<file path="src/rtl/serial_subtractor_pkg.sv">
// -----------------------------------------------------------------------------
// serial_subtractor_pkg
// Shared definitions for the bit-serial arithmetic blocks.
// The control state encoding is common to every serial arithmetic unit, so that
// a controlling FSM can decode any of them the same way.
// -----------------------------------------------------------------------------
package serial_subtractor_pkg;

    // Control states of a serial arithmetic unit
    typedef enum logic [1:0] {
        ST_IDLE  = 2'd0,
        ST_SHIFT = 2'd1,
        ST_DONE  = 2'd2
    } state_t;

endpackage : serial_subtractor_pkg

</file>
<file path="src/rtl/serial_subtractor_if.sv">
// -----------------------------------------------------------------------------
// serial_subtractor_if
// Handshake and operand/result bundle of the bit-serial subtractor.
//   start      : request, accepted only while busy==0
//   a, b       : minuend / subtrahend, sampled on the accepting edge
//   busy       : high while the subtraction is shifting
//   done       : one-cycle pulse, results valid from this cycle
//   diff       : (a - b) mod 2^WIDTH
//   borrow_out : 1 iff a < b (unsigned)
// Modports: master = controller side, slave = subtractor side.
// -----------------------------------------------------------------------------
interface serial_subtractor_if #(
    parameter int WIDTH = 8
);
    logic             start;
    logic [WIDTH-1:0] a;
    logic [WIDTH-1:0] b;
    logic             busy;
    logic             done;
    logic [WIDTH-1:0] diff;
    logic             borrow_out;

    modport master (
        output start, a, b,
        input  busy, done, diff, borrow_out
    );

    modport slave (
        input  start, a, b,
        output busy, done, diff, borrow_out
    );
endinterface : serial_subtractor_if

</file>
<file path="src/rtl/serial_subtractor_full_sub_cell.sv">
// -----------------------------------------------------------------------------
// full_sub_cell
// Combinational one-bit full subtractor: d = a - b - bin, bout = borrow.
// Built from two half-subtractor stages; the two stage borrows are ORed
// (they can never both be 1).
// Ports:
//   i_a, i_b, i_bin : minuend bit, subtrahend bit, borrow in
//   o_d, o_bout     : difference bit, borrow out
// -----------------------------------------------------------------------------
module full_sub_cell (
    input  logic i_a,
    input  logic i_b,
    input  logic i_bin,
    output logic o_d,
    output logic o_bout
);
    logic w_d1;
    logic w_b1;
    logic w_b2;

    // First half subtractor: a - b
    assign w_d1 = i_a ^ i_b;
    assign w_b1 = ~i_a & i_b;

    // Second half subtractor: (a - b) - bin
    assign o_d  = w_d1 ^ i_bin;
    assign w_b2 = ~w_d1 & i_bin;

    assign o_bout = w_b1 | w_b2;
endmodule : full_sub_cell

</file>
<file path="src/rtl/serial_subtractor.sv">
// -----------------------------------------------------------------------------
// serial_subtractor
// Bit-serial unsigned subtractor, diff = a - b, LSB first, one bit per clock.
// Accept-to-done is WIDTH+1 rising edges; results are registered and hold
// until the next done pulse.
// Ports:
//   clk   : clock, all state changes on the rising edge
//   rst_n : synchronous active-low reset; aborts an operation without done
//   bus   : serial_subtractor_if.slave (start/a/b in, busy/done/diff/borrow_out out)
// -----------------------------------------------------------------------------
module serial_subtractor
    import serial_subtractor_pkg::*;
#(
    parameter int WIDTH = 8
) (
    input  logic                clk,
    input  logic                rst_n,
    serial_subtractor_if.slave  bus
);
    localparam int               CNT_W    = $clog2(WIDTH) + 1;
    localparam logic [CNT_W-1:0] CNT_LAST = CNT_W'(WIDTH - 1);

    state_t           r_state;
    logic [WIDTH-1:0] r_a_sr;
    logic [WIDTH-1:0] r_b_sr;
    logic [WIDTH-1:0] r_d_sr;
    logic [WIDTH-1:0] r_diff;
    logic             r_borrow_out;
    logic             r_bw;
    logic [CNT_W-1:0] r_cnt;

    logic             w_d;
    logic             w_bout;
    logic             w_accept;

    full_sub_cell u_cell (
        .i_a    (r_a_sr[0]),
        .i_b    (r_b_sr[0]),
        .i_bin  (r_bw),
        .o_d    (w_d),
        .o_bout (w_bout)
    );

    // A request is taken in IDLE and also in DONE, which gives back-to-back issue
    assign w_accept = bus.start & ((r_state == ST_IDLE) | (r_state == ST_DONE));

    // Control FSM, serial datapath and result registers
    always_ff @(posedge clk) begin
        if (!rst_n) begin
            r_state      <= ST_IDLE;
            r_a_sr       <= '0;
            r_b_sr       <= '0;
            r_d_sr       <= '0;
            r_diff       <= '0;
            r_borrow_out <= 1'b0;
            r_bw         <= 1'b0;
            r_cnt        <= '0;
        end else if (w_accept) begin
            r_state <= ST_SHIFT;
            r_a_sr  <= bus.a;
            r_b_sr  <= bus.b;
            r_d_sr  <= '0;
            r_bw    <= 1'b0;
            r_cnt   <= '0;
        end else begin
            case (r_state)
                ST_SHIFT: begin
                    r_a_sr <= {1'b0, r_a_sr[WIDTH-1:1]};
                    r_b_sr <= {1'b0, r_b_sr[WIDTH-1:1]};
                    r_d_sr <= {w_d, r_d_sr[WIDTH-1:1]};
                    r_bw   <= w_bout;
                    r_cnt  <= r_cnt + CNT_W'(1);
                    // Last bit: capture the fully assembled result directly,
                    // including the bit being produced on this edge
                    if (r_cnt == CNT_LAST) begin
                        r_state      <= ST_DONE;
                        r_diff       <= {w_d, r_d_sr[WIDTH-1:1]};
                        r_borrow_out <= w_bout;
                    end else begin
                        r_state <= ST_SHIFT;
                    end
                end
                ST_DONE: begin
                    r_state <= ST_IDLE;
                end
                ST_IDLE: begin
                    r_state <= ST_IDLE;
                end
                default: begin
                    r_state <= ST_IDLE;
                end
            endcase
        end
    end

    assign bus.busy       = (r_state == ST_SHIFT);
    assign bus.done       = (r_state == ST_DONE);
    assign bus.diff       = r_diff;
    assign bus.borrow_out = r_borrow_out;

endmodule : serial_subtractor
</file>
<file path="src/flat_wrapper.sv">
// flat-port wrapper written by rule: the top's interface ports become plain ports
module serial_subtractor_flat import serial_subtractor_pkg::*;
#(
    parameter int WIDTH = 8
)
  (clk, rst_n, bus_start, bus_a, bus_b, bus_busy, bus_done, bus_diff, bus_borrow_out);
  serial_subtractor_if #(.WIDTH(WIDTH)) bus_i ();
  input  logic clk;
  input  logic rst_n;
  input wire logic [$bits(bus_i.start)-1:0] bus_start;
  input wire logic [$bits(bus_i.a)-1:0] bus_a;
  input wire logic [$bits(bus_i.b)-1:0] bus_b;
  output wire logic [$bits(bus_i.busy)-1:0] bus_busy;
  output wire logic [$bits(bus_i.done)-1:0] bus_done;
  output wire logic [$bits(bus_i.diff)-1:0] bus_diff;
  output wire logic [$bits(bus_i.borrow_out)-1:0] bus_borrow_out;
  assign bus_i.start = bus_start;
  assign bus_i.a = bus_a;
  assign bus_i.b = bus_b;
  assign bus_busy = bus_i.busy;
  assign bus_done = bus_i.done;
  assign bus_diff = bus_i.diff;
  assign bus_borrow_out = bus_i.borrow_out;
  serial_subtractor #(.WIDTH(WIDTH)) u_core (.clk(clk), .rst_n(rst_n), .bus(bus_i));
endmodule
</file>
<file path="config.mk">
export PLATFORM = ihp-sg13g2
export DESIGN_NAME = serial_subtractor_flat
export DESIGN_NICKNAME = d
export VERILOG_FILES = /design/src/rtl/serial_subtractor_pkg.sv /design/src/rtl/serial_subtractor_if.sv /design/src/rtl/serial_subtractor_full_sub_cell.sv /design/src/rtl/serial_subtractor.sv /design/src/flat_wrapper.sv
export SDC_FILE = /design/constraint.sdc
export NUM_CORES = 1
export LEC_CHECK = 0
export ABC_AREA = 1
export BUFFER_PORTS_ARGS = -buffer_cell sg13g2_buf_2
export CELL_PAD_IN_SITES_DETAIL_PLACEMENT = 2
export CELL_PAD_IN_SITES_GLOBAL_PLACEMENT = 2
export CORE_AREA = 22 22 148 113
export CTS_CLUSTER_DIAMETER = 100
export DETAILED_ROUTE_END_ITERATION = 16
export DIE_AREA = 0 0 170 135
export PLACE_DENSITY_LB_ADDON = 0.1
export SLEW_MARGIN = 5
export SYNTH_ARGS = -nofsm -noshare
export SYNTH_HDL_FRONTEND = slang
export SYNTH_SLANG_ARGS = --single-unit
</file>
<file path="constraint.sdc">
create_clock -name clk -period 1.1 [get_ports clk]
set_input_delay 0.22 -clock clk [delete_from_list [all_inputs] [get_ports clk]]
set_output_delay 0.22 -clock clk [all_outputs]
set_load 0.02 [all_outputs]
</file>
Word-level counts from Yosys, hierarchy flattened
Index checks and enable logic that the tools add are counted.
{"block": "word_totals", "ff_bits": 40, "latchBits": 0, "mem_bits_rw": 0, "mem_bits_ro": 0, "inputBits": 19, "out_inout_bits": 11, "wordCells": 37, "n_memories": 0}
{"block": "op_classes", "add_sub_neg": 1, "mul": 0, "div": 0, "n_lt_le_gt_ge": 0, "eq_ne": 3, "n_shift": 0, "muxes": 7, "bitwise_logic": 12, "reduce_logical": 5}
{"operator": "8-bit two-way mux", "count": 4}
{"operator": "1-bit NOT", "count": 5}
{"operator": "4-bit by 1-bit adder with 4-bit output (second input constant)", "count": 1}
{"operator": "4-bit by 3-bit == test with 1-bit output (second input constant)", "count": 1}
{"operator": "1-bit AND", "count": 3}
{"operator": "3-bit AND reduction", "count": 1}
{"operator": "3-bit OR reduction", "count": 1}
{"operator": "2-bit by 1-bit == test with 1-bit output (second input constant)", "count": 1}
{"operator": "2-bit == test (second input constant)", "count": 1}
{"operator": "2-bit zero test", "count": 1}
{"operator": "1-bit two-way mux", "count": 2}
{"operator": "2-bit two-way mux", "count": 1}
{"operator": "1-bit bitwise OR", "count": 2}
{"operator": "2-bit nonzero test", "count": 1}
{"operator": "2-bit OR reduction", "count": 1}
{"operator": "1-bit bitwise XOR", "count": 2}

Depth between registers and ports, before layout
Gate-level depths: netlist of the first run.
{"block": "depth", "depth_word": 5, "depth_mapped": 8}

By module
A second synthesis of the first run with hierarchy kept.
{"block": "hier_totals", "cells_unflattened": 225, "hier_area_um2": 3385.7}
{"mod": "serial_subtractor", "n_inst": 1, "cells_each": 214, "area_per_inst_um2": 3296.8}
{"mod": "full_sub_cell", "n_inst": 1, "cells_each": 11, "area_per_inst_um2": 88.9}

Least setup slack after synthesis of the first run
No wires, ideal clock.
{"block": "synth_path", "kind": "reg-to-reg", "start": "register u_core.r_state[0]", "end": "register u_core.r_a_sr[1]", "arrival_ps": 682, "setup_slack_ps": 279, "path_stages_with_launch": 5, "path_buffers": 1, "cell_sequence": "dfrbpq_1 -> inv_2 -> nor2_2 -> buf_1 -> a221oi_1"}
{"block": "synth_between", "word_cells_on_any_way": 7}
{"item": "start, declared", "line_no": "serial_subtractor.sv:23", "text": "state_t r_state;"}
{"item": "start signal, assigned", "line_no": "serial_subtractor.sv:50", "text": "r_state <= ST_IDLE;"}
{"item": "start signal, assigned", "line_no": "serial_subtractor.sv:59", "text": "r_state <= ST_SHIFT;"}
{"item": "start signal, assigned", "line_no": "serial_subtractor.sv:76", "text": "r_state <= ST_DONE;"}
{"item": "2-bit by 1-bit == test with 1-bit output"}
{"item": "via bus_busy", "line_no": "flat_wrapper.sv:13", "text": "output wire logic [$bits(bus_i.busy)-1:0] bus_busy;"}
{"item": "2-bit nonzero test (no source line)"}
{"item": "end signal, assigned", "line_no": "serial_subtractor.sv:60", "text": "r_a_sr <= bus.a;"}
{"item": "end signal, assigned", "line_no": "serial_subtractor.sv:68", "text": "r_a_sr <= {1'b0, r_a_sr[WIDTH-1:1]};"}
{"item": "end, declared", "line_no": "serial_subtractor.sv:24", "text": "logic [WIDTH-1:0] r_a_sr;"}
The timed path passes the listed nets, and every way through them passes these cells.
A chain may end at the register's enable or synchronous reset.

Worst setup path in the final report of the first run
{"block": "layout_path", "start": "register u_core.r_state[0]", "end": "output bus_busy"}
{"block": "layout_between", "elab_chain_cells": 1}
{"item": "2-bit by 1-bit == test with 1-bit output", "line_no": "serial_subtractor.sv:96", "text": "assign bus.busy = (r_state == ST_SHIFT);"}
{"item": "end, declared", "line_no": "flat_wrapper.sv:13"}
No other way between the ends.

==> results of run 1 <==
-- how the worst max path moves through the flow --
| stage | startpoint | slack (ps) | endpoint |
|---|---|---|---|
| after detailed placement | u_core.r_state[0] | 20 | u_core.r_d_sr[1] |
| after CTS | u_core.r_state[0] | 20 | bus_busy |
| final | u_core.r_state[0] | 100 | bus_busy |
| after floorplan | u_core.r_state[0] | 280 | u_core.r_a_sr[1] |
| after global placement | u_core.r_state[0] | 60 | u_core.r_d_sr[1] |
| after global routing | u_core.r_state[0] | 10 | bus_busy |
-- what timing repair did --
action                                  CTS  global route
gates cloned                              0             0
pin swaps                                 1             1
setup buffers                             2             0
endpoints found under the setup margin    1             4
resized for setup                         3             6
-- logic make-up (layout without fill, tap and decap cells) --
| family | count (synthesis) | count (layout) | share of synthesized area |
|---|---|---|---|
| and+or+nand+nor | 73 | 73 | 0.184 |
| DFF | 39 | 39 | 0.590 |
| buffers and inverters | 31 | 86 | 0.0661 |
| other | 1 | 39 | 0.00224 |
| AOI/OAI and AO/OA | 50 | 50 | 0.154 |
| xor gates and xnor gates | 1 | 1 | 0.00448 |
-- per-stage QoR --
step	util	hold slack [ps]	worst slack [ps]	total power, mW	instance area, um2
floorplan	-	265	279	2.18	3520
global placement	0.353	278	62.1	2.27	3860
detailed placement	0.353	279	22.8	2.27	3860
CTS	0.368	177	24.5	2.92	4020
global route	0.371	172	9.88	3.01	4060
finish	0.371	183	101	2.89	4060
-- registers in the layout (all words and copies together) (netlist names) --
| signal | count |
|---|---|
| u_core.r_a_sr | 8 |
| u_core.r_d_sr | 7 |
| u_core.bus.diff | 8 |
| u_core.r_b_sr | 8 |
| u_core.r_bw | 1 |
| u_core.bus.borrow_out | 1 |
| u_core.r_state | 2 |
| u_core.r_cnt | 4 |
-- layer usage --
layer / GRT usage / vias to the layer above / routed length, um
Metal5: 0 / - / 0
Metal4: 0 / 0 / 8
Metal3: 0.0771 / 5 / 3290
Metal2: 0.104 / 631 / 3550
Metal1: - / 823 / -
-- placed cells by master, fill, tap and decap left out --
cell and count:
a21oi_1 19, a221oi_1 7, a22oi_1 4, buf_1 15
buf_2 35, buf_4 10, buf_8 2, dfrbpq_1 38
dfrbpq_2 1, inv_1 23, inv_2 1, nand2_1 32
nand2_2 2, nand2b_1 5, nand3_1 7, nor2_1 12
nor2_2 5, nor2b_1 6, nor3_1 4, o21ai_1 20
tiehi 39, xnor2_1 1
-- final cells by class --
type                       count  area share
inverter                      23      0.0313
clock inverter                 1     0.00134
sequential                    39       0.472
clock buffer                   9      0.0322
multi-input combinational    124       0.273
timing repair buffer          53       0.120
tie                           39      0.0698
-- worst register-to-register path, stage by stage, from the launching register on --
cell	delay, ps
dfrbpq_2	220
inv_2	40
nor2_2	100
buf_2	120
nand2_2	70
buf_2	110
inv_1	70
nor2_1	40
nor3_1	80
-- report_power, final --
| group | internal, mW | switching, mW |
|---|---|---|
| clock network | 0.302 | 0.333 |
| logic | 0.0916 | 0.140 |
| registers | 2.00 | 0.0228 |
==> metrics.cfg, run 1 <==
[timing]
drv_fanout = 0
relSlewSlack = 0.920
fin_crit_sh = 0.908
finalMaxSlewViolations = 0
rsz0062_at_grt = false
setup_viol = 0
setup-tns-final_ps = 0
min_period_ps = 999
fmax_mhz = 1000
tightest_slew_ps = 200
finalClockSkew_ps = 4.37
hold_violations = 0

[final_layout]
drive_gt1_frac = 0.194
area_growth_pct = 25.1
fill_cells = 774
stdcell_count = 288
multi_input_area_um2 = 1110
ff_latch_area_um2 = 1910
antenna_cells = 0
finalNetCount = 308

[critical_path]
rr_worst_depth = 8
path_common_cell = buf_8
reg2reg_to = u_core.bus.diff[0]
arrival_ps = 780
cp.required_ps = 880
path_max_fanout = 6
cp_slowest_cell = dfrbpq_2
cp-start-kind = register
rr_startpoint = u_core.r_state[0]
ff2ff_setup_slack_ps = 120
cp_num_cells = 4
max_stage_delay_ps = 220
end_kind = output port
path_buf_inv = 3
crit_type = reg2out
path_cells = inv_2, nor2_2, buf_8, buf_8
path_delay_family = flip-flops

[clock_tree]
tritoncts = done
htree_levels = 3
numCtsBuffers = 9
clockBufferDepth = 2
root_buffer = buf_4
postCtsHoldBufs = 0
cts.sinks = 39
path_clk_slew_ps = 40
clk_latency_ps = 230

[hold_path]
holdPathStages = 3
hp-start = bus_b[7]
hp-class = in2reg
min_to = u_core.r_b_sr[7]

[global_route]
grt_antenna_before_repair = 0
grt_first_pass_wirelength_mm = 11.0
gr-total-overflow = 0
grt_max_degree = 9
grt_usage = 0.0445
grt_pass1_vias = 1746

[placed_design]
place_congestion = 0.475
io_buffer_count = 29
placed_cells = 276
place_hpwl_mm = 5.42

[synth]
syn_inst = 195
yosysMostFrequentCell = dfrbpq_1
synth_seq_cells = 39
syn-mean-instance-area_um2 = 16.6
yosys.area.top_type_share = 0.590
yosysSeqAreaShare = 0.590
synth_ff_type = dfrbpq_1
synth_area_leaders = dfrbpq_1, nand2_1, o21ai_1, a21oi_1, inv_1
ys_warn_count = 1
ys_types = 21
syn_area_um2 = 3240
synth_common_cells = dfrbpq_1, nand2_1, inv_1
synth.largest_area_cell = dfrbpq_1

[floorplanning]
die_w_um = 170
die_h_um = 135
io_pins = 30
start_util = 0.296
rows = 23
coreArea_um2 = 10900
dieArea_um2 = 23000
nWellTaps = 0

[status]
status = completed

[route]
antenna_left = 0
routedWlPerCell_um = 23.8
drt_iter0_markers = 45
drtPass1Iterations = 3
num_vias = 1459
wl_mm = 6.85
drc_errors = 0
viasPerCell = 5.07

[power_and_ir_drop]
powerDensity_nw_per_um2 = 713
vdd_drop_max_mv = 23.4
power_leakage_nw = 433

[flow_run]
cap_violations = 0

No activity file was read; power rests on OpenSTA's default activity.
==> inputs of run 2 (changes only) <==
Settings changed: CORE_AREA 22 22 148 113 to 22 22 135 105, DIE_AREA 0 0 170 135 to 0 0 157 127.
==> run 2 against run 1 <==
Against the previous run: worst hold slack gained 8.0 ps; non-clock buffer count shrank 2; core utilization grew 8.2 points; design area is essentially flat; first-iteration DRC count grew 29%; clock power shrank 1%; clock skew is essentially flat; sequential power is essentially flat; combinational power grew 2%; sequential share of layout area is essentially flat; largest power group unchanged; global-route usage grew 0.41 points; maximum frequency shrank 2.9%.
==> metrics.cfg, run 2 (synthesis results as in run 1) <==
[final_layout]
final_cell_mix = tiehi, dfrbpq_1, nand2_1, buf_2, inv_1
antenna_cells = 0
ff_latch_area_um2 = 1910
finalNetCount = 306
fill_cells = 609
drive_gt1_frac = 0.196
area_growth_pct = 25.2
fin_area_um2 = 4060
multi_input_area_um2 = 1110
layout_commonest_cell = tiehi

[power_and_ir_drop]
seq_power_share = 0.701
p_int_mw = 2.40
switchingPower_mw = 0.490
vdd_drop_max_mv = 3.18
power_leakage_nw = 314
swShare = 0.170
power_mw = 2.89
powerDensity_nw_per_um2 = 712
combPwrFrac = 0.082
p_clk_frac = 0.217

[global_route]
grt_antenna_before_repair = 0
gr-total-overflow = 0
grt_pass1_vias = 1673
grt_first_pass_wirelength_mm = 10.5
grt_usage = 0.0486
grt_max_degree = 9

[critical_path]
cp-start-kind = register
reg2reg_to = u_core.r_d_sr[3]
rr_startpoint = u_core.r_state[0]
rr_worst_depth = 7
cp_slowest_cell = dfrbpq_2
crit_type = reg2out
path_buf_inv = 3
cp.required_ps = 880
arrival_ps = 810
path_delay_family = buffers and inverters
path_max_fanout = 4
path_cells = inv_2, nor2_2, buf_8, buf_2
end_kind = output port
max_stage_delay_ps = 210
ff2ff_setup_slack_ps = 70

[route]
drtPass1Iterations = 4
wl_mm = 6.66
antenna_left = 0
num_vias = 1440
routedWlPerCell_um = 23.3
drt_iter0_markers = 58
metal4WireLength_um = 5
wl_metal2_mm = 3.58
metal3RoutedLength_mm = 3.07
viasPerCell = 5.03
drc_errors = 0

[timing]
fin_crit_sh = 0.935
finalClockSkew_ps = 4.37
setup_viol = 0
tightest_slew_ps = 198
fmax_mhz = 972
finalMaxSlewViolations = 0
relSlewSlack = 0.921
drv_fanout = 0
min_period_ps = 1030
timing.hold.ws_ps = 191
setup-tns-final_ps = 0
hold_violations = 0

[floorplanning]
coreArea_um2 = 8950
dieArea_um2 = 19900
rows = 21
start_util = 0.362
io_pins = 30
die_w_um = 157
die_h_um = 127
nWellTaps = 0

[hold_path]
min_to = u_core.r_a_sr[7]
hp-start = bus_a[7]
hp-class = in2reg
holdPathStages = 3

[clock_tree]
numCtsBuffers = 9
clk_latency_ps = 230
postCtsHoldBufs = 0
tritoncts = done
clockBufferDepth = 2
path_clk_slew_ps = 40
root_buffer = buf_4
cts.sinks = 39
htree_levels = 3

[flow_run]
cap_violations = 0

[status]
status = completed

[placed_design]
io_buffer_count = 29
place_hpwl_mm = 5.23
place_congestion = 0.481
dpl_cell_area_um2 = 3860

## run 2: cell types whose count changed in the layout (fill, tap and decap cells not counted)
cell   change
buf_4      +3
buf_1      -2
buf_2      -3
## run 2: per-layer routing
layer / part of all wire / GRT usage
Metal4: 0.00075 / 0
Metal3: 0.46 / 0.0807
Metal5: 0 / 0
Metal2: 0.54 / 0.118
## run 2: cell type report
cell class / instances / area share
clock buffer: 9 / 0.0322
tie: 39 / 0.0698
timing repair buffer: 51 / 0.121
inverter: 23 / 0.0313
clock inverter: 1 / 0.00134
multi-input combinational: 124 / 0.273
sequential: 39 / 0.471
## run 2: worst max-delay path by stage
stage                            from          endpoint  slack (ps)  cells after the start
finish              u_core.r_state[0]          bus_busy          70                      4
global route        u_core.r_state[0]  u_core.r_d_sr[3]        -0.5                      7
CTS                 u_core.r_state[0]          bus_busy          20                      4
detailed placement          bus_start  u_core.r_a_sr[6]         100                      8
global placement            bus_start  u_core.r_a_sr[3]         120                      8
floorplan           u_core.r_state[0]  u_core.r_a_sr[1]         280                      4
## run 2: per-stage QoR
step,cells,setup WS [ps],utilization
6_report,286,71.3,0.453
4_1_cts,283,19.6,0.448
3_5_place_dp,272,97.6,0.431
5_1_grt,286,-0.479,0.453
3_3_place_gp,272,124,0.431
2_1_floorplan,233,279,-
## run 2: repair_timing
action                                  in CTS  in global routing
gates resized for setup                      2                  3
setup buffers                                1                  3
pin swaps                                    1                  1
endpoints found under the setup margin       1                  4
hold endpoints to repair                     0                  0
## run 2: worst reg2reg max path, delay by kind of cell, from the launching register on
kind	cells	stage delay, ps
DFF	1	210
and+or+nand+nor	1	130
buffers and inverters	4	400
AOI/OAI and AO/OA	2	160
## run 2: power by group through the flow
stage | Combinational (mW) | Sequential, mW | Clock, mW
4_1_cts | 0.225 | 2.03 | 0.650
5_1_grt | 0.268 | 2.03 | 0.699
3_5_place_dp | 0.222 | 2.05 | 0
6_report | 0.236 | 2.02 | 0.627
2_1_floorplan | 0.139 | 2.04 | 0
3_3_place_gp | 0.217 | 2.05 | 0
==> inputs of run 3 (changes only) <==
Settings changed: RECOVER_POWER set to 25, SLEW_MARGIN 5 to unset.
==> run 3 against run 2 <==
Against the previous run: non-clock buffer count stayed put; clock power is essentially flat; clock skew about the same; first-iteration DRC count fell by 3.4%; wire length is 0.68% lower; largest cell class unchanged; die area is the same; critical path type unchanged; worst hold slack got worse by 1.0 ps; total power is essentially flat; combinational power is essentially flat; sequential power barely moved; count of clock-buffer cells in the layout stayed put; critical endpoint unchanged; maximum frequency barely moved.
==> metrics.cfg, run 3 (synthesis results as in run 1) <==
[power_and_ir_drop]
vdd_drop_max_mv = 3.19
powerDensity_nw_per_um2 = 716
power_leakage_nw = 314

[clock_tree]
tritoncts = done
path_clk_slew_ps = 40
htree_levels = 3
cts.sinks = 39
clk_latency_ps = 230
numCtsBuffers = 9
clockBufferDepth = 2
root_buffer = buf_4

[floorplanning]
die_w_um = 157
die_h_um = 127
io_pins = 30
nWellTaps = 0
start_util = 0.362
rows = 21
coreArea_um2 = 8950
dieArea_um2 = 19900

[critical_path]
crit_type = reg2out
path_max_fanout = 4
reg2reg_to = u_core.r_d_sr[3]
cp.required_ps = 880
rr_worst_depth = 7
ff2ff_setup_slack_ps = 80
cp-start-kind = register
rr_startpoint = u_core.r_state[0]
critPathLaunch = u_core.r_state[0]
arrival_ps = 810
end_kind = output port

[global_route]
grt_first_pass_wirelength_mm = 10.5
metal3_usage = 0.0807
grt_antenna_before_repair = 0
grtUsagemetal2 = 0.118
grt_busiest_layer = Metal2
gr-total-overflow = 0
grtUsagemetal4 = 0
grt_max_degree = 9
grt_usage = 0.0486
grt_pass1_vias = 1673

[final_layout]
antenna_cells = 0
final_cell_mix = tiehi, dfrbpq_1, nand2_1
fin_area_um2 = 4040
finalNetCount = 306
drive_gt1_frac = 0.161
area_growth_pct = 24.6
fill_cells = 613
layout_commonest_cell = tiehi
final_util = 0.451

[timing]
drv_fanout = 0
finalClockSkew_ps = 4.35
setup_viol = 0
min_period_ps = 1030
fin_crit_sh = 0.935
relSlewSlack = 0.923
worst_slack_ps = 72.0
tightest_slew_ps = 193
fmax_mhz = 973
hold_violations = 0
finalMaxSlewViolations = 0

[hold_path]
hp-start = bus_b[7]
hp-class = in2reg
holdPathStages = 3
min_to = u_core.r_b_sr[7]

[route]
antenna_left = 0
num_vias = 1438
wl_mm = 6.61
drtPass1Iterations = 3
drt_iter0_markers = 56
viasPerCell = 5.03
drc_errors = 0
routedWlPerCell_um = 23.1

[placed_design]
dpl_cell_area_um2 = 3860
place_congestion = 0.481
place_hpwl_mm = 5.23
dp_worst_setup_slack_ps = 97.6
io_buffer_count = 29

[flow_run]
cap_violations = 0

[status]
status = completed

-- run 3: metal layers --
metal	part of all wire	wire length (um)	vias up
Metal5	0	0	-
Metal4	0.00076	5	0
Metal3	0.47	3080	2
Metal2	0.53	3520	618
Metal1	-	-	818
-- run 3: where the power goes --
| group | total, mW | internal (mW) | switching [mW] |
|---|---|---|---|
| combinational | 0.235 | 0.0938 | 0.141 |
| sequential | 2.02 | 2.00 | 0.0228 |
| clock | 0.629 | 0.303 | 0.327 |
| total | 2.89 | 2.40 | 0.491 |
-- run 3: cell type report --
| class | instances | area (um2) | share of cell area |
|---|---|---|---|
| Inverter | 23 | 127 | 0.0315 |
| Tie cell | 39 | 283 | 0.0701 |
| Multi-Input combinational cell | 124 | 1100 | 0.274 |
| Timing Repair Buffer | 51 | 474 | 0.117 |
| Clock inverter | 1 | 5.44 | 0.00135 |
| Clock buffer | 9 | 131 | 0.0324 |
| Sequential cell | 39 | 1910 | 0.474 |
-- run 3: critical path, cell delays in order (launching register included) --
cell	delay [ps]
dfrbpq_2	210
inv_2	40
nor2_2	120
buf_8	120
buf_2	90
-- run 3: repair_timing --
action | 4_1_cts | 5_1_grt
setup endpoints to repair | 1 | 4
pin swaps | 1 | 1
gates resized for setup | 2 | 3
setup buffers | 1 | 3
hold buffers | 0 | 0
-- run 3: through the flow --
step | power, mW | instances | setup TNS, ps | hold WS (ps)
after global placement | 2.26 | 272 | 0 | 277
after CTS | 2.90 | 283 | 0 | 181
after detailed placement | 2.27 | 272 | 0 | 283
final | 2.89 | 286 | 0 | 190
after global routing | 2.99 | 286 | -0.479 | 181
after floorplan | 2.18 | 233 | 0 | 265
-- run 3: how the worst max path moves through the flow --
stage	to	slack, ps	depth (start not counted)
CTS	bus_busy	20	4
detailed placement	u_core.r_a_sr[6]	100	8
global route	u_core.r_d_sr[3]	-0.5	7
global placement	u_core.r_a_sr[3]	120	8
finish	bus_busy	70	4
floorplan	u_core.r_a_sr[1]	280	4
